This run uses the IHP SG13G2 PDK with a modified .lib file. The gates' delay, capacitance and power values were changed, so the results differ from those of the original IHP SG13G2. The other PDK files (.lef, .gds, wire RC) are unchanged.

===== config.mk =====
export PLATFORM = ihp-sg13g2
export DESIGN_NAME = vga_box_plotter
export DESIGN_NICKNAME = d
export VERILOG_FILES = /design/src/rtl/vga_box_plotter.sv
export SDC_FILE = /design/constraint.sdc
export NUM_CORES = 1
export LEC_CHECK = 0
export ABC_AREA = 1
export BUFFER_PORTS_ARGS = -buffer_cell sg13g2_buf_4
export CORE_UTILIZATION = 59
export CTS_CLUSTER_SIZE = 4
export DETAILED_ROUTE_END_ITERATION = 10
export LIB_FILES = /design/modified/sg13g2_stdcell_typ_1p20V_25C.lib
export PLACE_DENSITY = 0.9
export SKIP_LAST_GASP = 1
export SYNTH_ARGS = -nofsm -noshare
export SYNTH_HDL_FRONTEND = slang
export SYNTH_SLANG_ARGS = --single-unit

===== constraint.sdc =====
create_clock -name iClock -period 2.3 [get_ports iClock]
set_input_delay 0.115 -clock iClock [delete_from_list [all_inputs] [get_ports iClock]]
set_output_delay 0.115 -clock iClock [all_outputs]
set_load 0.01 [all_outputs]

===== src/rtl/vga_box_plotter.sv =====
// Box plotter for the VGA adapter: draws a BOX_W x BOX_H box (clipped to screen) or clears the screen,
// one pixel per cycle. Optional outline-only mode enabled by VGA_BOX_OUTLINE_EN.
module vga_box_plotter #(
    parameter int X_SCREEN_PIXELS = 160,
    parameter int Y_SCREEN_PIXELS = 120,
    parameter int X_W             = 8,
    parameter int Y_W             = 7,
    parameter int BOX_W           = 4,
    parameter int BOX_H           = 4,
    parameter int COLOUR_W        = 3
) (
    input  logic                iClock,
    input  logic                iResetn,
    input  logic                iLoadX,
    input  logic                iPlotBox,
    input  logic                iBlack,
`ifdef VGA_BOX_OUTLINE_EN
    input  logic                iOutline,
`endif
    input  logic [COLOUR_W-1:0] iColour,
    input  logic [X_W-1:0]      iXY_Coord,
    output logic [X_W-1:0]      oX,
    output logic [Y_W-1:0]      oY,
    output logic [COLOUR_W-1:0] oColour,
    output logic                oPlot,
    output logic                oBusy,
    output logic                oDone
);

    typedef enum logic [1:0] {IDLE, DRAW, CLEAR, DONE} state_t;

    localparam logic [X_W-1:0] BX_LAST = X_W'(BOX_W - 1);
    localparam logic [Y_W-1:0] BY_LAST = Y_W'(BOX_H - 1);
    localparam logic [X_W-1:0] SX_LAST = X_W'(X_SCREEN_PIXELS - 1);
    localparam logic [Y_W-1:0] SY_LAST = Y_W'(Y_SCREEN_PIXELS - 1);
    localparam logic [X_W:0]   X_LIM   = (X_W+1)'(X_SCREEN_PIXELS);
    localparam logic [Y_W:0]   Y_LIM   = (Y_W+1)'(Y_SCREEN_PIXELS);

    state_t              state, nxt_state;
    logic [X_W-1:0]      x0, nxt_x0, dx, nxt_dx;
    logic [Y_W-1:0]      y0, nxt_y0, dy, nxt_dy;
    logic [COLOUR_W-1:0] col, nxt_col;
    logic                outline, nxt_outline, outline_in;
    logic                plot_q, black_q, armed;
    logic                plot_rise, black_rise;
    logic [X_W:0]        x_sum;
    logic [Y_W:0]        y_sum;
    logic                border, on_screen, draw_plot;

`ifdef VGA_BOX_OUTLINE_EN
    assign outline_in = iOutline;
`else
    assign outline_in = 1'b0;
`endif

    // armed blocks the first cycle after reset so a level held through release is not seen as an edge
    assign plot_rise  = armed & iPlotBox & ~plot_q;
    assign black_rise = armed & iBlack & ~black_q;

    always_comb begin
        nxt_state   = state;
        nxt_x0      = x0;
        nxt_y0      = y0;
        nxt_col     = col;
        nxt_outline = outline;
        nxt_dx      = dx;
        nxt_dy      = dy;
        case (state)
            IDLE: begin
                if (iLoadX) nxt_x0 = iXY_Coord;
                if (black_rise) begin
                    nxt_state = CLEAR;
                    nxt_dx    = '0;
                    nxt_dy    = '0;
                end else if (plot_rise) begin
                    nxt_state   = DRAW;
                    nxt_y0      = iXY_Coord[Y_W-1:0];
                    nxt_col     = iColour;
                    nxt_outline = outline_in;
                    nxt_dx      = '0;
                    nxt_dy      = '0;
                end
            end
            DRAW: begin
                if (dx == BX_LAST) begin
                    nxt_dx = '0;
                    if (dy == BY_LAST) nxt_state = DONE;
                    else               nxt_dy = dy + 1'b1;
                end else begin
                    nxt_dx = dx + 1'b1;
                end
            end
            CLEAR: begin
                if (dx == SX_LAST) begin
                    nxt_dx = '0;
                    if (dy == SY_LAST) nxt_state = DONE;
                    else               nxt_dy = dy + 1'b1;
                end else begin
                    nxt_dx = dx + 1'b1;
                end
            end
            default: nxt_state = IDLE;
        endcase
    end

    // Pixel outputs are registered from the next-state values so they line up with the state
    always_comb begin
        x_sum     = {1'b0, nxt_x0} + {1'b0, nxt_dx};
        y_sum     = {1'b0, nxt_y0} + {1'b0, nxt_dy};
        border    = (nxt_dx == '0) || (nxt_dx == BX_LAST) || (nxt_dy == '0) || (nxt_dy == BY_LAST);
        on_screen = (x_sum < X_LIM) && (y_sum < Y_LIM);
        draw_plot = on_screen && (!nxt_outline || border);
    end

    always_ff @(posedge iClock or negedge iResetn) begin
        if (!iResetn) begin
            state   <= IDLE;
            x0      <= '0;
            y0      <= '0;
            col     <= '0;
            outline <= 1'b0;
            dx      <= '0;
            dy      <= '0;
            plot_q  <= 1'b0;
            black_q <= 1'b0;
            armed   <= 1'b0;
            oX      <= '0;
            oY      <= '0;
            oColour <= '0;
            oPlot   <= 1'b0;
            oBusy   <= 1'b0;
            oDone   <= 1'b0;
        end else begin
            state   <= nxt_state;
            x0      <= nxt_x0;
            y0      <= nxt_y0;
            col     <= nxt_col;
            outline <= nxt_outline;
            dx      <= nxt_dx;
            dy      <= nxt_dy;
            plot_q  <= iPlotBox;
            black_q <= iBlack;
            armed   <= 1'b1;
            oBusy   <= (nxt_state == DRAW) || (nxt_state == CLEAR);
            oDone   <= (nxt_state == DONE);
            case (nxt_state)
                DRAW: begin
                    oX      <= x_sum[X_W-1:0];
                    oY      <= y_sum[Y_W-1:0];
                    oColour <= nxt_col;
                    oPlot   <= draw_plot;
                end
                CLEAR: begin
                    oX      <= nxt_dx;
                    oY      <= nxt_dy;
                    oColour <= '0;
                    oPlot   <= 1'b1;
                end
                default: oPlot <= 1'b0;
            endcase
        end
    end

endmodule


===== ihp-sg13g2_excerpts/config.mk =====
# Excerpt of ihp-sg13g2/config.mk
# A value set with ?= is a default, which the design's own settings replace.
export DONT_USE_CELLS += \
sg13g2_lgcp_1 \
sg13g2_sighold \
sg13g2_slgcp_1 \
sg13g2_dfrbp_2
export IO_PLACER_V ?= Metal2
export IO_PLACER_H ?= Metal3
export CORE_MARGIN ?= 17.5
export PLACE_DENSITY ?= 0.65
export MIN_ROUTING_LAYER    ?= Metal2
export MAX_ROUTING_LAYER    ?= Metal5

===== ihp-sg13g2_excerpts/tech.lef =====
# Excerpt of ihp-sg13g2/lef/sg13g2_tech.lef
LAYER Metal1
  TYPE ROUTING ;
  DIRECTION HORIZONTAL ;
  PITCH 0.42 ;
  WIDTH 0.16 ;
END Metal1
LAYER Metal2
  TYPE ROUTING ;
  DIRECTION VERTICAL ;
  PITCH 0.48 ;
  WIDTH 0.20 ;
END Metal2
LAYER Metal3
  TYPE ROUTING ;
  DIRECTION HORIZONTAL ;
  PITCH 0.42 ;
  WIDTH 0.20 ;
END Metal3
LAYER Metal4
  TYPE ROUTING ;
  DIRECTION VERTICAL ;
  PITCH 0.48 ;
  WIDTH 0.20 ;
END Metal4
LAYER Metal5
  TYPE ROUTING ;
  DIRECTION HORIZONTAL ;
  PITCH 0.42 ;
  WIDTH 0.20 ;
END Metal5
# Excerpt of ihp-sg13g2/lef/sg13g2_stdcell.lef
SITE CoreSite
  CLASS CORE ;
  SIZE 0.48 BY 3.78 ;
END CoreSite

===== ihp-sg13g2_excerpts/setRC.tcl =====
# Excerpt of ihp-sg13g2/setRC.tcl
# kohm/um and pF/um, for estimates until the routed wires are extracted.
set_layer_rc -layer Metal2 -resistance 2.53519E-03 -capacitance 1.69121E-04
set_layer_rc -layer Metal3 -resistance 1.54329E-03 -capacitance 1.82832E-04
set_layer_rc -layer Metal4 -resistance 6.31424E-04 -capacitance 1.66454E-04
set_layer_rc -layer Metal5 -resistance 6.84051E-04 -capacitance 8.57431E-05
set_wire_rc -signal -resistance 2.07259E-03 -capacitance 1.73072E-04
set_wire_rc -clock -resistance 2.48603E-03 -capacitance 1.44812E-04

===== ihp-sg13g2_excerpts/modified/cells.lib =====
/* modified .lib: these are not the original PDK's values */
/* Excerpt of the modified library that the flow read. It holds, for a selection of cell families,
   the type with the most instances after synthesis of the first run. It also covers part of the
   worst setup path after synthesis of the first run. Delay tables are given for some arcs of that
   path, cut to the rows and columns near its slews and loads. The other tables are samples, cut to
   their first index points. Other cells, attributes and tables are omitted. */
/* /design/modified/sg13g2_stdcell_typ_1p20V_25C.lib (modified) */
library (sg13g2_stdcell_typ_1p20V_25C) {
  delay_model : table_lookup;
  capacitive_load_unit (1,pf);
  leakage_power_unit : "1pW";
  time_unit : "1ns";
  voltage_unit : "1V";
  nom_voltage : 1.2;
  power_lut_template (POWER_7x7ds1) {
    variable_1 : input_transition_time;
    variable_2 : total_output_net_capacitance;
  }
  lu_table_template (TIMING_DELAY_7x7ds1) {
    variable_1 : input_net_transition;
    variable_2 : total_output_net_capacitance;
  }
  power_lut_template (passive_POWER_7x1ds1) {
    variable_1 : input_transition_time;
  }
  cell (sg13g2_a21oi_1) {
    area : 9.072;
    cell_leakage_power : 61.8176;
    pin (Y) {
      direction : "output";
      function : "!((A1*A2)+B1)";
    }
    pin (A1) {
      direction : "input";
      capacitance : 0.00355643;
      rise_capacitance : 0.00352339;
      fall_capacitance : 0.00358947;
    }
    pin (A2) {
      direction : "input";
      capacitance : 0.0035984;
      rise_capacitance : 0.00365307;
      fall_capacitance : 0.00354373;
    }
    pin (B1) {
      direction : "input";
      capacitance : 0.00339638;
      rise_capacitance : 0.00347958;
      fall_capacitance : 0.00331319;
    }
  }
  cell (sg13g2_a21oi_2) {
    area : 14.5152;
    pin (Y) {
      direction : "output";
      function : "!((A1*A2)+B1)";
      timing () {
        related_pin : "A1";
        timing_sense : negative_unate;
        timing_type : combinational;
        cell_rise (TIMING_DELAY_7x7ds1) {
          index_1 ("0.0186, 0.0966, 0.174");
          index_2 ("0.001, 0.0468");
          values ( \
            "0.0350051, 0.146386", \
            "0.0551843, 0.172932", \
            "0.0657965, 0.195177" \
          );
        }
      }
    }
    pin (A1) {
      direction : "input";
      capacitance : 0.00685939;
      rise_capacitance : 0.00679457;
      fall_capacitance : 0.00692419;
    }
    pin (A2) {
      direction : "input";
      capacitance : 0.00717473;
      rise_capacitance : 0.0072822;
      fall_capacitance : 0.00706726;
    }
    pin (B1) {
      direction : "input";
      capacitance : 0.00665533;
      rise_capacitance : 0.00682235;
      fall_capacitance : 0.0064883;
    }
  }
  cell (sg13g2_and2_1) {
    area : 9.072;
    cell_leakage_power : 88.0704;
    pin (X) {
      direction : "output";
      function : "(A*B)";
      timing () {
        related_pin : "A";
        timing_sense : positive_unate;
        timing_type : combinational;
        cell_rise (TIMING_DELAY_7x7ds1) {
          index_1 ("0.0186, 0.0966, 0.174");
          index_2 ("0.001, 0.0234");
          values ( \
            "0.0490601, 0.0999607", \
            "0.0728805, 0.124501", \
            "0.0885121, 0.140744" \
          );
        }
      }
    }
    pin (A) {
      direction : "input";
      capacitance : 0.0032799;
      rise_capacitance : 0.00328224;
      fall_capacitance : 0.00327755;
    }
    pin (B) {
      direction : "input";
      capacitance : 0.00327159;
      rise_capacitance : 0.00334045;
      fall_capacitance : 0.00320273;
    }
  }
  cell (sg13g2_buf_4) {
    area : 14.5152;
    cell_leakage_power : 209.159;
    pin (X) {
      direction : "output";
      function : "A";
      timing () {
        related_pin : "A";
        timing_sense : positive_unate;
        timing_type : combinational;
        cell_rise (TIMING_DELAY_7x7ds1) {
          index_1 ("0.0186, 0.0966, 0.174");
          index_2 ("0.001, 0.0936, 0.156");
          values ( \
            "0.07228, 0.149401, 0.194304", \
            "0.114813, 0.193141, 0.23781", \
            "0.14491, 0.225761, 0.270257" \
          );
        }
      }
    }
    pin (A) {
      direction : "input";
      capacitance : 0.00518301;
      rise_capacitance : 0.00540288;
      fall_capacitance : 0.00496315;
    }
  }
  cell (sg13g2_dfrbpq_1) {
    area : 48.9888;
    cell_leakage_power : 413.518;
    pin (Q) {
      direction : "output";
      function : "IQ";
      timing () {
        related_pin : "CLK";
        timing_sense : non_unate;
        timing_type : rising_edge;
        cell_rise (TIMING_DELAY_7x7ds1) {
          index_1 ("0.0186, 0.0966, 0.174");
          index_2 ("0.001, 0.0234, 0.039");
          values ( \
            "0.121923, 0.172814, 0.2066", \
            "0.151229, 0.202568, 0.236445", \
            "0.171251, 0.222495, 0.256363" \
          );
        }
      }
    }
    pin (CLK) {
      direction : "input";
      capacitance : 0.00332362;
      rise_capacitance : 0.00356322;
      fall_capacitance : 0.00304408;
      internal_power () {
        rise_power (passive_POWER_7x1ds1) {
          index_1 ("0.0186, 0.0966, 0.174");
          values ( \
            "0.0114887, 0.0110869, 0.0111144" \
          );
        }
      }
    }
    pin (D) {
      direction : "input";
      capacitance : 0.00170354;
      rise_capacitance : 0.00169144;
      fall_capacitance : 0.00171566;
    }
    pin (RESET_B) {
      direction : "input";
      capacitance : 0.00610399;
      rise_capacitance : 0.00611591;
      fall_capacitance : 0.00609406;
    }
    ff (IQ,IQN) {
      clear : "RESET_B'";
      clocked_on : "CLK";
      next_state : "D";
    }
  }
  cell (sg13g2_inv_1) {
    area : 5.4432;
    cell_leakage_power : 31.5016;
    pin (Y) {
      direction : "output";
      function : "!(A)";
      timing () {
        related_pin : "A";
        timing_sense : negative_unate;
        timing_type : combinational;
        cell_fall (TIMING_DELAY_7x7ds1) {
          index_1 ("0.0186, 0.0966");
          index_2 ("0.001, 0.0234");
          values ( \
            "0.0129245, 0.0468963", \
            "0.0257947, 0.0766025" \
          );
        }
      }
      internal_power () {
        related_pin : "A";
        rise_power (POWER_7x7ds1) {
          index_1 ("0.0186, 0.0966, 0.174");
          index_2 ("0.001, 0.0234, 0.039");
          values ( \
            "0.00144245, 0.0018549, 0.00184923", \
            "0.00144202, 0.00162531, 0.00169813", \
            "0.00161633, 0.00157239, 0.00161639" \
          );
        }
      }
    }
    pin (A) {
      direction : "input";
      capacitance : 0.00321154;
      rise_capacitance : 0.0032695;
      fall_capacitance : 0.0031536;
    }
  }
  cell (sg13g2_mux2_1) {
    area : 18.144;
    cell_leakage_power : 162.584;
    pin (X) {
      direction : "output";
      function : "(!S*A0)+(S*A1)";
      timing () {
        related_pin : "A0";
        timing_sense : positive_unate;
        timing_type : combinational;
        cell_rise (TIMING_DELAY_7x7ds1) {
          index_1 ("0.0186, 0.0966, 0.174");
          index_2 ("0.001, 0.0234, 0.039");
          values ( \
            "0.0427694, 0.0810001, 0.105031", \
            "0.0619949, 0.100406, 0.124489", \
            "0.0750777, 0.113972, 0.138132" \
          );
        }
      }
    }
    pin (A0) {
      direction : "input";
      capacitance : 0.00358691;
      rise_capacitance : 0.00364168;
      fall_capacitance : 0.00353212;
    }
    pin (A1) {
      direction : "input";
      capacitance : 0.00372115;
      rise_capacitance : 0.0037757;
      fall_capacitance : 0.00366659;
    }
    pin (S) {
      direction : "input";
      capacitance : 0.0065149;
      rise_capacitance : 0.0065746;
      fall_capacitance : 0.0064552;
    }
  }
  cell (sg13g2_nand2_1) {
    area : 7.2576;
    cell_leakage_power : 60.1217;
    pin (Y) {
      direction : "output";
      function : "!(A*B)";
    }
    pin (A) {
      direction : "input";
      capacitance : 0.00346312;
      rise_capacitance : 0.00351317;
      fall_capacitance : 0.00341306;
    }
    pin (B) {
      direction : "input";
      capacitance : 0.00357374;
      rise_capacitance : 0.00371524;
      fall_capacitance : 0.00343224;
    }
  }
  cell (sg13g2_nand2_2) {
    area : 10.8864;
    pin (Y) {
      direction : "output";
      function : "!(A*B)";
      timing () {
        related_pin : "B";
        timing_sense : negative_unate;
        timing_type : combinational;
        cell_fall (TIMING_DELAY_7x7ds1) {
          index_1 ("0.0186, 0.0966");
          index_2 ("0.001, 0.0468");
          values ( \
            "0.0335398, 0.133185", \
            "0.0573555, 0.170153" \
          );
        }
      }
    }
    pin (A) {
      direction : "input";
      capacitance : 0.00670994;
      rise_capacitance : 0.00682106;
      fall_capacitance : 0.00659884;
    }
    pin (B) {
      direction : "input";
      capacitance : 0.00685576;
      rise_capacitance : 0.00714277;
      fall_capacitance : 0.00656874;
    }
  }
  cell (sg13g2_nor2_1) {
    area : 7.2576;
    cell_leakage_power : 40.6325;
    pin (Y) {
      direction : "output";
      function : "!(A+B)";
      timing () {
        related_pin : "A";
        timing_sense : negative_unate;
        timing_type : combinational;
        cell_rise (TIMING_DELAY_7x7ds1) {
          index_1 ("0.0186, 0.0966, 0.174");
          index_2 ("0.001, 0.0234");
          values ( \
            "0.04027, 0.166", \
            "0.0629862, 0.195878", \
            "0.0753293, 0.221948" \
          );
        }
      }
      internal_power () {
        related_pin : "B";
        rise_power (POWER_7x7ds1) {
          index_1 ("0.0186, 0.0966");
          index_2 ("0.001, 0.0234, 0.039");
          values ( \
            "0.00266232, 0.00316028, 0.00316326", \
            "0.00256289, 0.00285839, 0.00290072" \
          );
        }
      }
    }
    pin (A) {
      direction : "input";
      capacitance : 0.00322312;
      rise_capacitance : 0.00319291;
      fall_capacitance : 0.00325333;
    }
    pin (B) {
      direction : "input";
      capacitance : 0.0030942;
      rise_capacitance : 0.00317234;
      fall_capacitance : 0.00301606;
    }
  }
  cell (sg13g2_o21ai_1) {
    area : 9.072;
    cell_leakage_power : 67.1192;
    pin (Y) {
      direction : "output";
      function : "!((A1+A2)*B1)";
      timing () {
        related_pin : "A1";
        timing_sense : negative_unate;
        timing_type : combinational;
        cell_rise (TIMING_DELAY_7x7ds1) {
          index_1 ("0.0186, 0.0966");
          index_2 ("0.001, 0.0234");
          values ( \
            "0.0648363, 0.216918", \
            "0.0924879, 0.248351" \
          );
        }
      }
    }
    pin (A1) {
      direction : "input";
      capacitance : 0.0043493;
      rise_capacitance : 0.00446879;
      fall_capacitance : 0.00422981;
    }
    pin (A2) {
      direction : "input";
      capacitance : 0.00430937;
      rise_capacitance : 0.00455053;
      fall_capacitance : 0.00406822;
    }
    pin (B1) {
      direction : "input";
      capacitance : 0.00414042;
      rise_capacitance : 0.00425651;
      fall_capacitance : 0.00402434;
    }
  }
  cell (sg13g2_or2_2) {
    area : 10.8864;
    cell_leakage_power : 114.321;
    pin (X) {
      direction : "output";
      function : "(A+B)";
      timing () {
        related_pin : "A";
        timing_sense : positive_unate;
        timing_type : combinational;
        cell_rise (TIMING_DELAY_7x7ds1) {
          index_1 ("0.0186, 0.0966");
          index_2 ("0.001, 0.0468, 0.078");
          values ( \
            "0.0659116, 0.136805, 0.180023", \
            "0.107041, 0.178695, 0.221896" \
          );
        }
      }
    }
    pin (A) {
      direction : "input";
      capacitance : 0.00238241;
      rise_capacitance : 0.00237104;
      fall_capacitance : 0.00239379;
    }
    pin (B) {
      direction : "input";
      capacitance : 0.00221512;
      rise_capacitance : 0.00226595;
      fall_capacitance : 0.00216428;
    }
  }
  cell (sg13g2_tiehi) {
    area : 7.2576;
    cell_leakage_power : 44.7109;
    pin (L_HI) {
      direction : "output";
      function : "1";
    }
  }
  cell (sg13g2_xnor2_1) {
    area : 14.5152;
    cell_leakage_power : 101.279;
    pin (Y) {
      direction : "output";
      function : "!(A^B)";
      timing () {
        related_pin : "B";
        timing_sense : non_unate;
        timing_type : combinational;
        cell_fall (TIMING_DELAY_7x7ds1) {
          index_1 ("0.0186, 0.0966, 0.174, 0.3294");
          index_2 ("0.001, 0.0234, 0.039");
          values ( \
            "0.0250316, 0.0822282, 0.120647", \
            "0.0405184, 0.10414, 0.143071", \
            "0.0499937, 0.122809, 0.163547", \
            "0.0622212, 0.153617, 0.199334" \
          );
        }
      }
    }
    pin (A) {
      direction : "input";
      capacitance : 0.00730833;
      rise_capacitance : 0.00735147;
      fall_capacitance : 0.00726518;
    }
    pin (B) {
      direction : "input";
      capacitance : 0.0066148;
      rise_capacitance : 0.00664249;
      fall_capacitance : 0.00658711;
    }
  }
}

(results with the modified .lib)
# After elaboration in Yosys (flattened, before gate mapping)
# Index checks and enable logic that the tools add are counted.
# classes
addsub	4
n_lt_le_gt_ge	2
eq_ne	11
muxes	34
n_bitwise	6
n_reduce_logical	12
# ops
cell	count
two-way mux 7 bit	9
two-way mux 8 bit	6
case mux 8 bit (3 select lines)	1
case mux 7 bit (3 select lines)	1
equality test 8 x 2 -> 1 bit, second input constant	2
case mux 8 bit (2 select lines)	1
equality test 7 x 2 -> 1 bit, second input constant	2
case mux 7 bit (2 select lines)	1
two-way mux 2 bit	6
adder 8 x 8 -> 9 bit	1
< comparator 9 x 8 -> 1 bit, second input constant	1
two-way mux 3 bit	3
adder 7 x 7 -> 8 bit	1
adder 8 x 1 -> 8 bit, second input constant	1
equality test 8 bit, second input constant	1
logical NOT 8 bit	1
< comparator 8 x 7 -> 1 bit, second input constant	1
adder 7 x 1 -> 7 bit, second input constant	1
equality test 7 bit, second input constant	1
logical NOT 7 bit	1
equality test 2 bit, second input constant	3
case mux 2 bit (3 select lines)	1
case mux 3 bit (2 select lines)	1
logical OR 1 bit	5
other kinds (9)	17
# word_totals
ff_bits	60
inputBits	16
out_inout_bits	21
word_cells	85

# Longest topological paths before layout
# Gate-level depths: netlist of the first run.
# depth
depth_word	12
ltp_mapped	24
ltp_nobuf	24

# Worst setup path before layout of the first run
# OpenSTA, ideal clock, no wires.
# synth_path
kind	reg-to-reg
from	register dx[0]
to	register oPlot
setup_ns	0.092
arrival_ns	1.484
required_ns	2.208
slack_ns	0.724
path_stages_with_launch	24
path_buffers	0
synth_period_minus_slack_ns	1.576
path_cell_list	dfrbpq_1 > nand2_2 > nor2_1 > nand2_2 > inv_1 > nor2_1 > nand2_1 > inv_1 > nor3_2 > xnor2_1 > a21oi_1 > inv_1 > a21oi_2 > inv_1 > a21oi_1 > inv_1 > a21oi_2 > inv_1 > a21oi_1 > nor2_1 > inv_1 > nand3_1 > nand2_1 > nor2_1
# synth_via
elab_chain_len	10
elab_cells_between_ends	31
classes_between	add/sub (3); order compare (2); eq/ne (6); mux (12); reduce/logical (8)
# synth_rtl
item	line	rtl
start: declaration	40	logic [X_W-1:0] x0, nxt_x0, dx, nxt_dx;
start signal: assignment	139	dx <= nxt_dx;
branches (longest 9 deep; another with adder 8 x 8 -> 9 bit)	n/a	
case mux 1 bit (2 select lines) (*)	146	case (nxt_state)
end signal: assignment	151	oPlot <= draw_plot;
end: declaration	25	output logic oPlot,
# Every way passes the cells marked *.
# A chain may end at the register's enable or synchronous reset.

# Worst setup path in the final report of the first run
# layout_path
from	register state[0]
to	register oPlot
# layout_via
elab_cells_between_ends	33
classes_between	add/sub (2); order compare (2); eq/ne (6); mux (13); reduce/logical (10)
# layout_lines
item	line	rtl
start: declaration	39	state_t state, nxt_state;
start signal: assignment	134	state <= nxt_state;
logical NOT 2 bit	68	case (state)
two-way mux 7 bit	68	
via nxt_y0[4]	41	logic [Y_W-1:0] y0, nxt_y0, dy, nxt_dy;
adder 7 x 7 -> 8 bit	109	y_sum = {1'b0, nxt_y0} + {1'b0, nxt_dy};
< comparator 8 x 7 -> 1 bit	111	on_screen = (x_sum < X_LIM) && (y_sum < Y_LIM);
logical AND 1 bit	111	
logical AND 1 bit	112	draw_plot = on_screen && (!nxt_outline || border);
case mux 1 bit (2 select lines)	146	
# The timed path passes the listed nets, and every way through them passes these cells.

# Use of the excerpt's cells after synthesis of the first run
# synth_cell_usage
lib_cell	count	area_um2
inv_1	76	413.7
dfrbpq_1	60	2939.3
nor2_1	57	413.7
a21oi_1	45	408.2
nand2_1	28	203.2
xnor2_1	25	362.9
and2_1	11	99.8
a21oi_2	10	145.2
o21ai_1	9	81.6
nand2_2	6	65.3
mux2_1	5	90.7
buf_4	3	43.5
or2_2	1	10.9
tiehi	1	7.3
other types (16)	90	986.4
total	427	6271.8

# Cell delays on the worst setup path before layout of the first run
# OpenSTA, ideal clock, no wires.
# synth_launch
kind	reg-to-reg
launch_clk_at_ns	0.0000
# synth_arcs
lib_cell	arc	edges	in_slew_ns	load_pF	arc_delay_ns
dfrbpq_1	CLK->Q	rise->rise	0.0000	0.0277	0.1751
nand2_2	A->Y	rise->fall	0.0939	0.0156	0.0863
nor2_1	A->Y	fall->rise	0.0692	0.0071	0.0908
nand2_2	B->Y	rise->fall	0.0779	0.0160	0.0874
inv_1	A->Y	fall->rise	0.0637	0.0102	0.0414
nor2_1	B->Y	rise->fall	0.0369	0.0108	0.0500
nand2_1	A->Y	fall->rise	0.0463	0.0033	0.0374
inv_1	A->Y	rise->fall	0.0305	0.0057	0.0226
nor3_2	C->Y	fall->rise	0.0170	0.0166	0.1116
xnor2_1	B->Y	rise->fall	0.1341	0.0112	0.0760
a21oi_1	A2->Y	fall->rise	0.0516	0.0099	0.0984
inv_1	A->Y	rise->fall	0.0904	0.0069	0.0378
a21oi_2	A1->Y	fall->rise	0.0265	0.0099	0.0589
inv_1	A->Y	rise->fall	0.0583	0.0036	0.0244
a21oi_1	A1->Y	fall->rise	0.0164	0.0100	0.0815
inv_1	A->Y	rise->fall	0.0915	0.0069	0.0381
a21oi_2	A1->Y	fall->rise	0.0267	0.0100	0.0592
inv_1	A->Y	rise->fall	0.0582	0.0036	0.0244
a21oi_1	A1->Y	fall->rise	0.0164	0.0067	0.0653
nor2_1	B->Y	rise->fall	0.0691	0.0032	0.0406
inv_1	A->Y	fall->rise	0.0263	0.0111	0.0341
nand3_1	B->Y	rise->fall	0.0349	0.0034	0.0735
nand2_1	A->Y	fall->rise	0.0620	0.0032	0.0418
nor2_1	B->Y	rise->fall	0.0346	0.0017	0.0270
# synth_path_end
arrival_ns	1.4837
required_ns	2.2078
slack_ns	0.7241

(results with the modified .lib)
==> results of run 1 <==
[worst register-to-register path, stage delays in order (launching register included)]
cell      delay [ns]
dfrbpq_1        0.18
nor2_2          0.10
inv_1           0.04
a21oi_2         0.07
nor2b_2         0.24
buf_1           0.22
buf_1           0.25
nor2b_1         0.08
a21oi_1         0.08
inv_1           0.05
xnor2_1         0.09
a21oi_2         0.10
inv_2           0.03
a21oi_2         0.07
xnor2_1         0.07
nand3_1         0.12
nand2_1         0.07
nor2_1          0.03
[layout make-up]
class / instances / area (um2) / share of cell area
Clock buffer: 21 / 428.2 / 0.05676
Inverter: 81 / 450.0 / 0.05964
Multi-Input combinational cell: 279 / 2805 / 0.3718
Sequential cell: 60 / 2939 / 0.3896
Tie cell: 1 / 7.258 / 0.0009620
Timing Repair Buffer: 70 / 914.5 / 0.1212
[cell usage after synthesis]
cell / instances
nand3b_1: 1
a21oi_1: 45
nand2_1: 28
nor3_2: 4
xnor2_1: 25
nor2b_2: 6
a221oi_1: 4
nor2_1: 57
a21oi_2: 10
nand2b_1: 3
mux2_1: 5
o21ai_1: 9
tiehi: 1
nor3_1: 6
a22oi_1: 16
and2_1: 11
nand3_1: 8
inv_2: 5
a21o_1: 6
and3_1: 1
xor2_1: 7
nor2b_1: 14
buf_2: 3
nor2_2: 5
nand2_2: 6
or2_2: 1
dfrbpq_1: 60
inv_1: 76
nor4_1: 1
buf_4: 3
[sequential cells by signal, indices dropped and copies added (netlist names), 2 cells and up]
| signal | count |
|---|---|
| x0 | 8 |
| dx | 8 |
| oColour | 3 |
| dy | 7 |
| oY | 7 |
| state | 2 |
| y0 | 7 |
| col | 3 |
| oX | 8 |
[power by group through the flow]
stage	registers (uW)	logic (uW)	clock network, uW
2_1_floorplan	2160	1230	0
3_3_place_gp	2160	1700	0
3_5_place_dp	2170	1750	0
4_1_cts	2150	1790	813
5_1_grt	2190	2010	863
6_report	2160	1830	808
[cell families after synthesis]
logic type,Yosys count
DFF,60
xor gates and xnor gates,32
and+or+nand+nor,152
AOI/OAI and AO/OA,90
buffers and inverters,87
muxes,5
other,1
[stage by stage]
stage | total power [uW] | area (um2)
floorplan | 3392 | 6272
global placement | 3861 | 6871
detailed placement | 3920 | 6871
CTS | 4761 | 7544
global route | 5055 | 7544
finish | 4792 | 7544
[layer usage]
layer	share of wire	vias to the layer above	track usage
Metal4	0.12	8	0.01680
Metal2	0.49	1487	0.2650
Metal5	0.0047	-	0
Metal3	0.38	207	0.1359
Metal1	-	1577	-
[path summary, 6_finish.rpt]
| path | startpoint | to | slack (ns) |
|---|---|---|---|
| max | state[0] | oPlot | 0.32 |
| min | iPlotBox | plot_q | 0.20 |
| max reg2reg | state[0] | oPlot | 0.32 |
| min reg2reg | col[0] | col[0] | 0.22 |
| max in group asynchronous | iResetn | oDone | 1.35 |
| min in group asynchronous | iResetn | oY[2] | 0.32 |
[timing repair]
action / 4_1_cts / 5_1_grt
hold buffers: 15 / 0
resized for setup: 0 / 0
setup buffers: 0 / 0
hold endpoints to repair: 27 / 0
setup endpoints to repair: 0 / 0
[cells in the final DEF, fill, tap and decap left out, types with 6 or more instances in the layout]
cell type / instances
inv_1: 76
dfrbpq_1: 60
nor2_1: 57
a21oi_1: 45
buf_4: 38
nand2_1: 28
xnor2_1: 25
buf_1: 17
a22oi_1: 16
buf_8: 16
dlygate4sd3_1: 15
nor2b_1: 14
and2_1: 11
a21oi_2: 10
o21ai_1: 9
nand3_1: 8
xor2_1: 7
nor2b_2: 6
nand2_2: 6
nor3_1: 6
a21o_1: 6
==> impl_results.md, run 1 <==
* Vias in the first global route at 3,225
* Crit path max-delay cell type: buf_1
* CTS max path bufs at 2
* Util after Layout at 0.7473
* Failing checks: fanout limit
* Hold slack at 0.2031 ns
* Reg clk slew, reported paths at 0.04 ns
* Post-route ant nets at 0
* Metal2 WL at 6543 um
* GRT overflow at 0
* Nets@finish at 526
* Crit path launch type: flop
* GPL Wtd Cong at 0.4633
* Vias/cell at 6.404
* Metal3 wire length at 5096 um
* CTS sink count at 60
* Area contributors post-synth: dfrbpq_1 47%, inv_1 6.6%, nor2_1 6.6%
* Routed WL at 13,250 um
* Maxcap violations at 0
* Dominant cell type by area after synthesis: dfrbpq_1
* Outcome: complete, but fails checks
* Area delta synth->final at 20.28%
* Compound-gate portion of the synthesized area at 0.1503
* WP data required at 2.61 ns
* Detailed Route Iter0 Violations at 281
* Worst-margin pin slew at 0.3206 ns
* GR Util All Layers at 0.09965
* Leak at 0.1596 uW
* Internal at 3177 uW
* Fraction of layout cells with a size suffix above 1 at 0.1875
* Clock network fraction of total power at 0.169
* Most Frequent Cell on Critical Path: a21oi_2
* Count of cell types in the netlist at 30
* Post-DP HPWL at 9476 um
* Max Slew Vio Count at 0
* Drt first pass iters at 4
* DR WL/cell at 25.88 um
* Yosys warns at 1
* Seq pwr share at 0.450
* Core Area at 0.01010 mm2
* Worst rel slew slack at 0.8721
* WS Path Type: reg -> reg
* Max H-tree Level at 4
* Crit path depth at 17
* R2R cell count at 17
* Comb pwr share at 0.381
* Crit path cell chain: nor2_2 -> inv_1 -> a21oi_2 -> nor2b_2 -> buf_1 -> buf_1 -> nor2b_1 -> a21oi_1 -> inv_1 -> xnor2_1 -> a21oi_2 -> inv_2 -> a21oi_2 -> xnor2_1 -> nand3_1 -> nand2_1 -> nor2_1
* Largest net degree at the start of global routing at 17
* RSZ-0062 raised after global routing: false
* F_max at 0.5059 GHz
* Final setup violation count at 0
* # Taps at 0
* Dpl cells at 476
* Filler cell count at 403
* DRC viols at 0
* CP Capture Type: flop
* Routed wl Metal4 at 1546 um
* Post-Synthesis Cells at 427
* Worst Path Arrival at 2.28 ns
* Initial antenna violation count at 0
* CTS buffer count at 17
* Critical path's top delay family: simple AND/OR/NAND/NOR gates
* Diode count at 0
* Initial core utilization at 0.6213
* Finished Layout Cells at 512
* Root Driver: buf_4
* CTS tree: built
* Sw power at 1615 uW
* Global-route wire length before repair at 21,410 um
* Hold depth at 2
* Die Ht at 138.1 um
* Die area at 0.01907 mm2
* Syn Area/Cell at 14.69 um2
* Worst Hold Class: in -> reg
* Setup TNS at 0 ns
* Final cycle utilization of the critical path at 0.8595
* Largest family of logic cells by synthesized area: simple AND/OR/NAND/NOR gates
* Mapped Area at 0.006272 mm2
* Vias at 3,279
* Pre-CTS setup slack at 0.4197 ns
* Worst VDD drop at 5.147 mV
* Clock skew at 0.006862 ns
* Post-synthesis simple-gate area fraction at 0.2083
* Post-synthesis mux area share at 0.01446
* Port Buffer Count at 36
* Clock Latency Late Sink at 0.39 ns
* # IOs at 37
* Worst setup margin at 0.3232 ns
* Number of cell rows at 26
* XOR/XNOR share of the synthesized area at 0.07406
* Hold Fails Final Rpt at 0
* Sequential area share after synthesis at 0.4687
* Syn_nets at 443
* Post-synth top area share at 0.4687
* Yosys reg bits at 60
* Max-fanout violation count at 1
* Fin crit period at 1.977 ns
* Critical-path maximum fanout at 7
* Pwr Density at 635.2 mW/mm2
* Die W at 138.1 um
* CP Buf/Inv Count at 5
* Slowest cell delay on critical path at 0.25 ns
* Sw Share at 0.3370
(Power assumes the default switching activity.)
==> run 2, diff against run 1 <==
--- a/config.mk
+++ b/config.mk
@@ -6,12 +6,12 @@
 export NUM_CORES = 1
 export LEC_CHECK = 0
 export ABC_AREA = 1
-export BUFFER_PORTS_ARGS = -buffer_cell sg13g2_buf_4
-export CORE_UTILIZATION = 59
+export CORE_UTILIZATION = 57
 export CTS_CLUSTER_SIZE = 4
 export DETAILED_ROUTE_END_ITERATION = 10
+export DONT_BUFFER_PORTS = 1
 export LIB_FILES = /design/modified/sg13g2_stdcell_typ_1p20V_25C.lib
-export PLACE_DENSITY = 0.9
+export PLACE_DENSITY = 0.86
 export SKIP_LAST_GASP = 1
 export SYNTH_ARGS = -nofsm -noshare
 export SYNTH_HDL_FRONTEND = slang
==> constraint.sdc (replaced) <==
create_clock -name iClock -period 1.7 [get_ports iClock]
set_input_delay 0.085 -clock iClock [delete_from_list [all_inputs] [get_ports iClock]]
set_output_delay 0.085 -clock iClock [all_outputs]
set_load 0.01 [all_outputs]
(results with the modified .lib)
==> run 2 against run 1 <==
  * The flow finishes with violations (fanout limit, setup timing)
  * Clock skew up 0.0032 ns
  * Global-route usage is 0.30 points higher
  * Non-clock buffer count increased by 37
  * Cell count is 7.2% higher
  * Utilization fell by 1.8 points
  * Largest cell class unchanged
  * Count of clock-buffer cells in the layout stayed put
  * Critical endpoint unchanged
  * Largest power group unchanged
  * Maximum frequency rose by 6.7%
==> impl_results.md, run 2 (same netlist as run 1, synthesis figures left out) <==
* DR WL/cell at 27.74 um (+7.2%)
* Routed WL at 15,230 um (+15%)
* Final cycle utilization of the critical path at 1.090 (+0.2303)
* Fraction of layout cells with a size suffix above 1 at 0.2022 (+0.01469)
* WS Path Type: reg -> reg
* Vias/cell at 6.614 (+3.3%)
* Filler cell count at 429 (+6.5%)
* CTS buffer count at 17 (unchanged)
* Crit path max-delay cell type: dfrbpq_2
* Clock skew at 0.01002 ns (+0.003154 ns)
* Reg clk slew, reported paths at 0.04 ns (about the same)
* Core Area at 0.01068 mm2 (+5.8%)
* Pwr Density at 877.9 mW/mm2 (+38%)
* Max Slew Vio Count at 0 (unchanged)
* Crit path launch type: flop
* CP Capture Type: flop
* Drt first pass iters at 5 (+1)
* Comb pwr share at 0.403 (+0.022)
* Pre-CTS setup slack at -0.1127 ns (-0.5324 ns)
* Initial core utilization at 0.5873 (-0.03399)
* Fin crit period at 1.853 ns (-0.1241 ns)
* Internal at 4396 uW (+38%)
* Diode count at 0 (unchanged)
* Slowest cell delay on critical path at 0.16 ns (-0.09 ns)
* Failing checks: fanout limit, setup timing
* Sw power at 2438 uW (+51%)
* Critical path's top delay family: simple AND/OR/NAND/NOR gates
* Final setup violation count at 7 (+7)
* Vias in the first global route at 3,257 (+0.99%)
* Commonest non-fill, non-tap cell in the layout: buf_1
* Dpl cells at 467 (-1.9%)
* Die area at 0.01957 mm2 (+2.6%)
* Worst setup margin at -0.1527 ns (-0.4759 ns)
* Number of cell rows at 27 (+3.8%)
* Finished Layout Cells at 549 (+7.2%)
* Largest net degree at the start of global routing at 61 (+44)
* Multi-input gate area at 0.002921 mm2 (+4.1%)
* Worst rel slew slack at 0.8982 (+0.02610)
* Vias at 3,631 (+11%)
* Leak at 0.1758 uW (+10%)
* GR Util All Layers at 0.1026 (+0.002976)
* Root Driver: buf_4
* Worst Hold Class: in -> reg
* Max-fanout violation count at 2 (+1)
* Maxcap violations at 0 (unchanged)
* Top flop regs: dx x8, oX x8, x0 x8
* # IOs at 37 (unchanged)
* Post-route ant nets at 0 (unchanged)
* CTS tree: built
* Initial antenna violation count at 0 (unchanged)
* Seq pwr share at 0.436 (-0.014)
* GRT overflow at 0 (unchanged)
* F_max at 0.5398 GHz (+6.7%)
* Global-route wire length before repair at 22,270 um (+4.0%)
* Max H-tree Level at 4 (unchanged)
* Worst Path Arrival at 2.16 ns (-0.12 ns)
* WP data required at 2.01 ns (-0.60 ns)
* Reg-to-Reg Start: dx[1]
* Critical-path maximum fanout at 5 (-2)
* Port Buffer Count at 0 (-100%)
* Die W at 139.9 um (+1.3%)
* CTS sink count at 60 (unchanged)
* Post-DP HPWL at 9187 um (-3.0%)
* DRC viols at 0 (unchanged)
* Worst-margin pin slew at 0.2552 ns (-0.06544 ns)
* Area delta synth->final at 24.12%
* Detailed Route Iter0 Violations at 374 (+33%)
* Hold Fails Final Rpt at 0 (unchanged)
* Die Ht at 139.9 um (+1.3%)
* Outcome: complete, but fails checks
* Util after Layout at 0.7290 (-0.01829)
* Crit path cell chain: nand2_2 -> nor3_2 -> nand2_2 -> nor2b_2 -> nor2_2 -> buf_1 -> a22oi_1 -> nand2_2 -> xnor2_1 -> nor2b_2 -> nor2b_2 -> inv_2 -> a21oi_2 -> inv_2 -> a21oi_2 -> xnor2_1 -> nand3_1 -> nand2_1 -> nor2_1
* Clock network fraction of total power at 0.162 (-0.007)
* Nets@finish at 563 (+7.0%)
* Min-Delay Startpoint: iPlotBox
* Commonest cells after routing, fill and taps aside: 77 x buf_1, 69 x inv_1, 55 x dfrbpq_1
* Worst VDD drop at 8.969 mV (+74%)
* Clock Latency Late Sink at 0.40 ns (about the same)
* CTS max path bufs at 2 (unchanged)
* Sw Share at 0.3567 (+0.01977)
* CP Buf/Inv Count at 3 (-2)
* Reg area at 0.002948 mm2 (+0.31%)
* Setup crit start: dx[1]
* # Taps at 0 (unchanged)
* GPL Wtd Cong at 0.4641 (+0.17%)
* RSZ-0062 raised after global routing: true
[run 2: metal layers]
metal   routed length (um)  GRT usage
Metal5                  11          0
Metal4                2078    0.01236
Metal3                5711     0.1423
Metal2                7426     0.2736
[run 2: final timing paths]
kind,cells past startpoint,slack (ns),endpoint
max,19,-0.15,oPlot
min,1,0.08,plot_q
max reg2reg,19,-0.15,oPlot
min reg2reg,2,0.23,outline
max in group asynchronous,2,1.25,y0[4]
min in group asynchronous,2,0.41,oX[2]
[run 2: metrics by stage]
stage	total power [uW]	setup TNS (ns)	hold slack, ns	cell area [um2]
2_1_floorplan	4589	0	0.1101	6272
3_3_place_gp	5166	-0.02405	0.1107	6575
3_5_place_dp	5252	-0.2159	0.1107	6575
4_1_cts	6490	-0.006977	-0.2226	7504
5_1_grt	7183	-1.346	0.05250	7786
6_report	6835	-0.5211	0.08364	7786
[run 2: layout make-up]
class                      count  share of cell area
inverter                      81             0.05989
tie                            1           0.0009322
timing repair buffer         107              0.1303
clock buffer                  21             0.05500
sequential                    60              0.3787
multi-input combinational    279              0.3752
[run 2: repair_timing]
item,in CTS,in global routing
setup buffers,29,16
setup endpoints to repair,4,20
endpoints found under the hold margin,86,61
resized for setup,15,28
hold buffers,14,3
pin swaps,19,21
[run 2: power groups by stage]
stage          sequential, uW  clock (uW)  combinational (uW)
2_1_floorplan            2920           0                1670
3_3_place_gp             2980           0                2190
3_5_place_dp             2980           0                2270
4_1_cts                  2970        1100                2420
5_1_grt                  3020        1180                2980
6_report                 2980        1110                2750
==> run 3, diff against run 2 <==
--- a/config.mk
+++ b/config.mk
@@ -6,12 +6,13 @@
 export NUM_CORES = 1
 export LEC_CHECK = 0
 export ABC_AREA = 1
-export CORE_UTILIZATION = 57
+export CORE_UTILIZATION = 58
+export CTS_BUF_LIST = sg13g2_buf_2 sg13g2_buf_4 sg13g2_buf_8
 export CTS_CLUSTER_SIZE = 4
 export DETAILED_ROUTE_END_ITERATION = 10
 export DONT_BUFFER_PORTS = 1
 export LIB_FILES = /design/modified/sg13g2_stdcell_typ_1p20V_25C.lib
-export PLACE_DENSITY = 0.86
+export PLACE_DENSITY = 0.87
 export SKIP_LAST_GASP = 1
 export SYNTH_ARGS = -nofsm -noshare
 export SYNTH_HDL_FRONTEND = slang
(results with the modified .lib)
==> run 3 against run 2 <==
  * The flow still finishes with violations (fanout limit, setup timing)
  * Cell count decreased by 4.2%
  * Worst hold slack worse by 0.048 ns
  * Non-clock buffer count is 23 lower
  * Combinational power fell by 9.8%
  * Maximum frequency grew 1.3%
  * Final area down 3.6%
  * Global-route usage down 0.51 points
  * Setup slack better by 0.024 ns
  * Sequential power barely moved
  * Register-to-register slack better by 0.02 ns
  * Sequential share of layout area grew 1.4 points
  * Highest routed layer unchanged
==> impl_results.md, run 3 (same netlist as run 1, synthesis figures left out) <==
* Final Cell Area at 0.007508 mm2 (-3.6%)
* CP Capture Type: flop
* Seq pwr share at 0.454 (+0.018)
* Worst Path Arrival at 2.14 ns (-0.02 ns)
* Largest net degree at the start of global routing at 61 (unchanged)
* Diode count at 0 (unchanged)
* GPL Wtd Cong at 0.4639 (about the same)
* DRC viols at 0 (unchanged)
* Sw Share at 0.3437 (-0.01306)
* Fraction of layout cells with a size suffix above 1 at 0.1673 (-0.03489)
* CTS max path bufs at 2 (unchanged)
* # IOs at 37 (unchanged)
* Hold slack at 0.03557 ns (-0.04807 ns)
* CTS buffer count at 17 (unchanged)
* RSZ-0062 raised after global routing: true
* Critical-path maximum fanout at 5 (unchanged)
* Area delta synth->final at 19.70%
* Sw power at 2239 uW (-8.2%)
* Max H-tree Level at 4 (unchanged)
* Crit path cell chain: nand2_2 -> nor3_2 -> nand2_2 -> nor2b_2 -> nand3_1 -> nand2_2 -> nand3_1 -> a21oi_2 -> inv_2 -> a21oi_2 -> nor2b_2 -> nor2b_2 -> inv_2 -> a21oi_2 -> inv_2 -> a21oi_2 -> xnor2_1 -> nand3_1 -> nand2_2 -> nor2_2
* Die area at 0.01932 mm2 (-1.3%)
* Clock skew at 0.006584 ns (-0.003431 ns)
* Vias at 3,351 (-7.7%)
* Critical path's top delay family: simple AND/OR/NAND/NOR gates
* # Taps at 0 (unchanged)
* Vias/cell at 6.371 (-3.7%)
* Failing checks: fanout limit, setup timing
* Worst rel slew slack at 0.8974 (about the same)
* Hold Fails Final Rpt at 0 (unchanged)
* F_max at 0.5467 GHz (+1.3%)
* Max-fanout violation count at 2 (unchanged)
* Pwr Density at 867.6 mW/mm2 (-1.2%)
* Internal at 4275 uW (-2.8%)
* GR Util All Layers at 0.09752 (-0.005110)
* GRT overflow at 0 (unchanged)
* Reg clk slew, reported paths at 0.04 ns (about the same)
* Nets@finish at 540 (-4.1%)
* Routed WL at 13,440 um (-12%)
* Maxcap violations at 0 (unchanged)
* WP data required at 2.01 ns (about the same)
* Commonest cells after routing, fill and taps aside: 75 x inv_1, 57 x dfrbpq_1, 54 x buf_1
* Leak at 0.1773 uW (+0.84%)
* Initial antenna violation count at 0 (unchanged)
* WS Path Type: reg -> reg
* Comb pwr share at 0.380 (-0.023)
* Top flop regs: dx x8, oX x8, x0 x8
* Worst Hold Class: in -> reg
* Worst VDD drop at 6.948 mV (-23%)
* Clock Latency Late Sink at 0.40 ns (about the same)
* Drt first pass iters at 4 (-1)
* CTS tree: built
* Fin crit period at 1.829 ns (-0.02368 ns)
* Util after Layout at 0.7095 (-0.01948)
* CP Buf/Inv Count at 3 (unchanged)
* Crit path launch type: flop
* Commonest non-fill, non-tap cell in the layout: inv_1
* CTS sink count at 60 (unchanged)
* DR WL/cell at 25.54 um (-7.9%)
* Max Slew Vio Count at 0 (unchanged)
* Crit path max-delay cell type: dfrbpq_2
* Detailed Route Iter0 Violations at 336 (-10%)
* Post-DP HPWL at 9125 um (-0.68%)
* Root Driver: buf_4
* Worst setup margin at -0.1290 ns (+0.02368 ns)
* Clock network fraction of total power at 0.166 (+0.004)
* Worst-margin pin slew at 0.2572 ns (+0.002014 ns)
* Initial core utilization at 0.5928 (+0.005438)
* Placed Instance Area at 0.006570 mm2 (about the same)
* Number of cell rows at 27 (unchanged)
* Multi-input gate area at 0.002850 mm2 (-2.4%)
* Outcome: complete, but fails checks
* Slowest cell delay on critical path at 0.16 ns (about the same)
* Final setup violation count at 4 (-3)
* Post-route ant nets at 0 (unchanged)
* Vias in the first global route at 3,246 (-0.34%)
* Filler cell count at 471 (+9.8%)
* Reg area at 0.002945 mm2 (-0.12%)
* Die Ht at 139.0 um (-0.65%)
* Global-route wire length before repair at 20,850 um (-6.4%)
* Final cycle utilization of the critical path at 1.076 (-0.01393)
* Die W at 139.0 um (-0.65%)
* Core Area at 0.01058 mm2 (-0.92%)
* Port Buffer Count at 0 (unchanged)
[run 3: worst paths after layout]
kind | from | slack (ns) | cells past startpoint | end
min reg2reg | col[0] | 0.23 | 1 | col[0]
min in group asynchronous | iResetn | 0.41 | 2 | oY[4]
max in group asynchronous | iResetn | 1.26 | 2 | dx[0]
max | dx[1] | -0.13 | 20 | oPlot
max reg2reg | dx[1] | -0.13 | 20 | oPlot
min | iBlack | 0.04 | 4 | dx[0]
[run 3: worst register-to-register path, delay by kind of cell, from the launching register on]
family / cells / stage delay (ns)
AND/OR/NAND/NOR: 12 / 1.09
AO/OA/AOI/OAI: 4 / 0.34
flip-flops: 1 / 0.16
buffers and inverters: 3 / 0.09
XOR/XNOR: 1 / 0.07
[run 3: per-stage QoR]
step | total power (uW) | setup slack [ns] | setup TNS [ns] | cells
after CTS | 6368 | -0.01293 | -0.01755 | 520
after global routing | 6880 | -0.2462 | -1.118 | 526
after global placement | 5124 | -0.04137 | -0.07924 | 469
after detailed placement | 5212 | -0.1127 | -0.2351 | 469
final | 6514 | -0.1290 | -0.2796 | 526
after floorplan | 4589 | 0.1241 | 0 | 427
[run 3: routing by layer]
| metal | part of all wire | track usage | vias to the layer above | wire (um) |
|---|---|---|---|---|
| Metal5 | 0.0060 | 0 | - | 80 |
| Metal4 | 0.10 | 0.004583 | 9 | 1343 |
| Metal3 | 0.39 | 0.1365 | 202 | 5215 |
| Metal2 | 0.51 | 0.2660 | 1533 | 6797 |
| Metal1 | - | - | 1607 | - |
[run 3: area by class of cell]
| class | instances | share of cell area |
|---|---|---|
| Inverter | 81 | 0.06017 |
| Clock buffer | 21 | 0.05703 |
| Sequential cell | 60 | 0.3922 |
| Tie cell | 1 | 0.0009667 |
| Timing Repair Buffer | 84 | 0.1100 |
| Multi-Input combinational cell | 279 | 0.3797 |
[run 3: timing repair]
action,4_1_cts,5_1_grt
gates resized for setup,6,18
hold endpoints to repair,86,60
endpoints found under the setup margin,3,20
setup buffers,16,5
pin swaps,8,10
cloned,0,0
hold buffers,14,2
[run 3: power groups by stage]
stage               logic [uW]  registers (uW)  clock network, uW
finish                    2480            2960               1080
global route              2720            3000               1160
CTS                       2310            2970               1090
detailed placement        2230            2980                  0
global placement          2150            2970                  0
floorplan                 1670            2920                  0
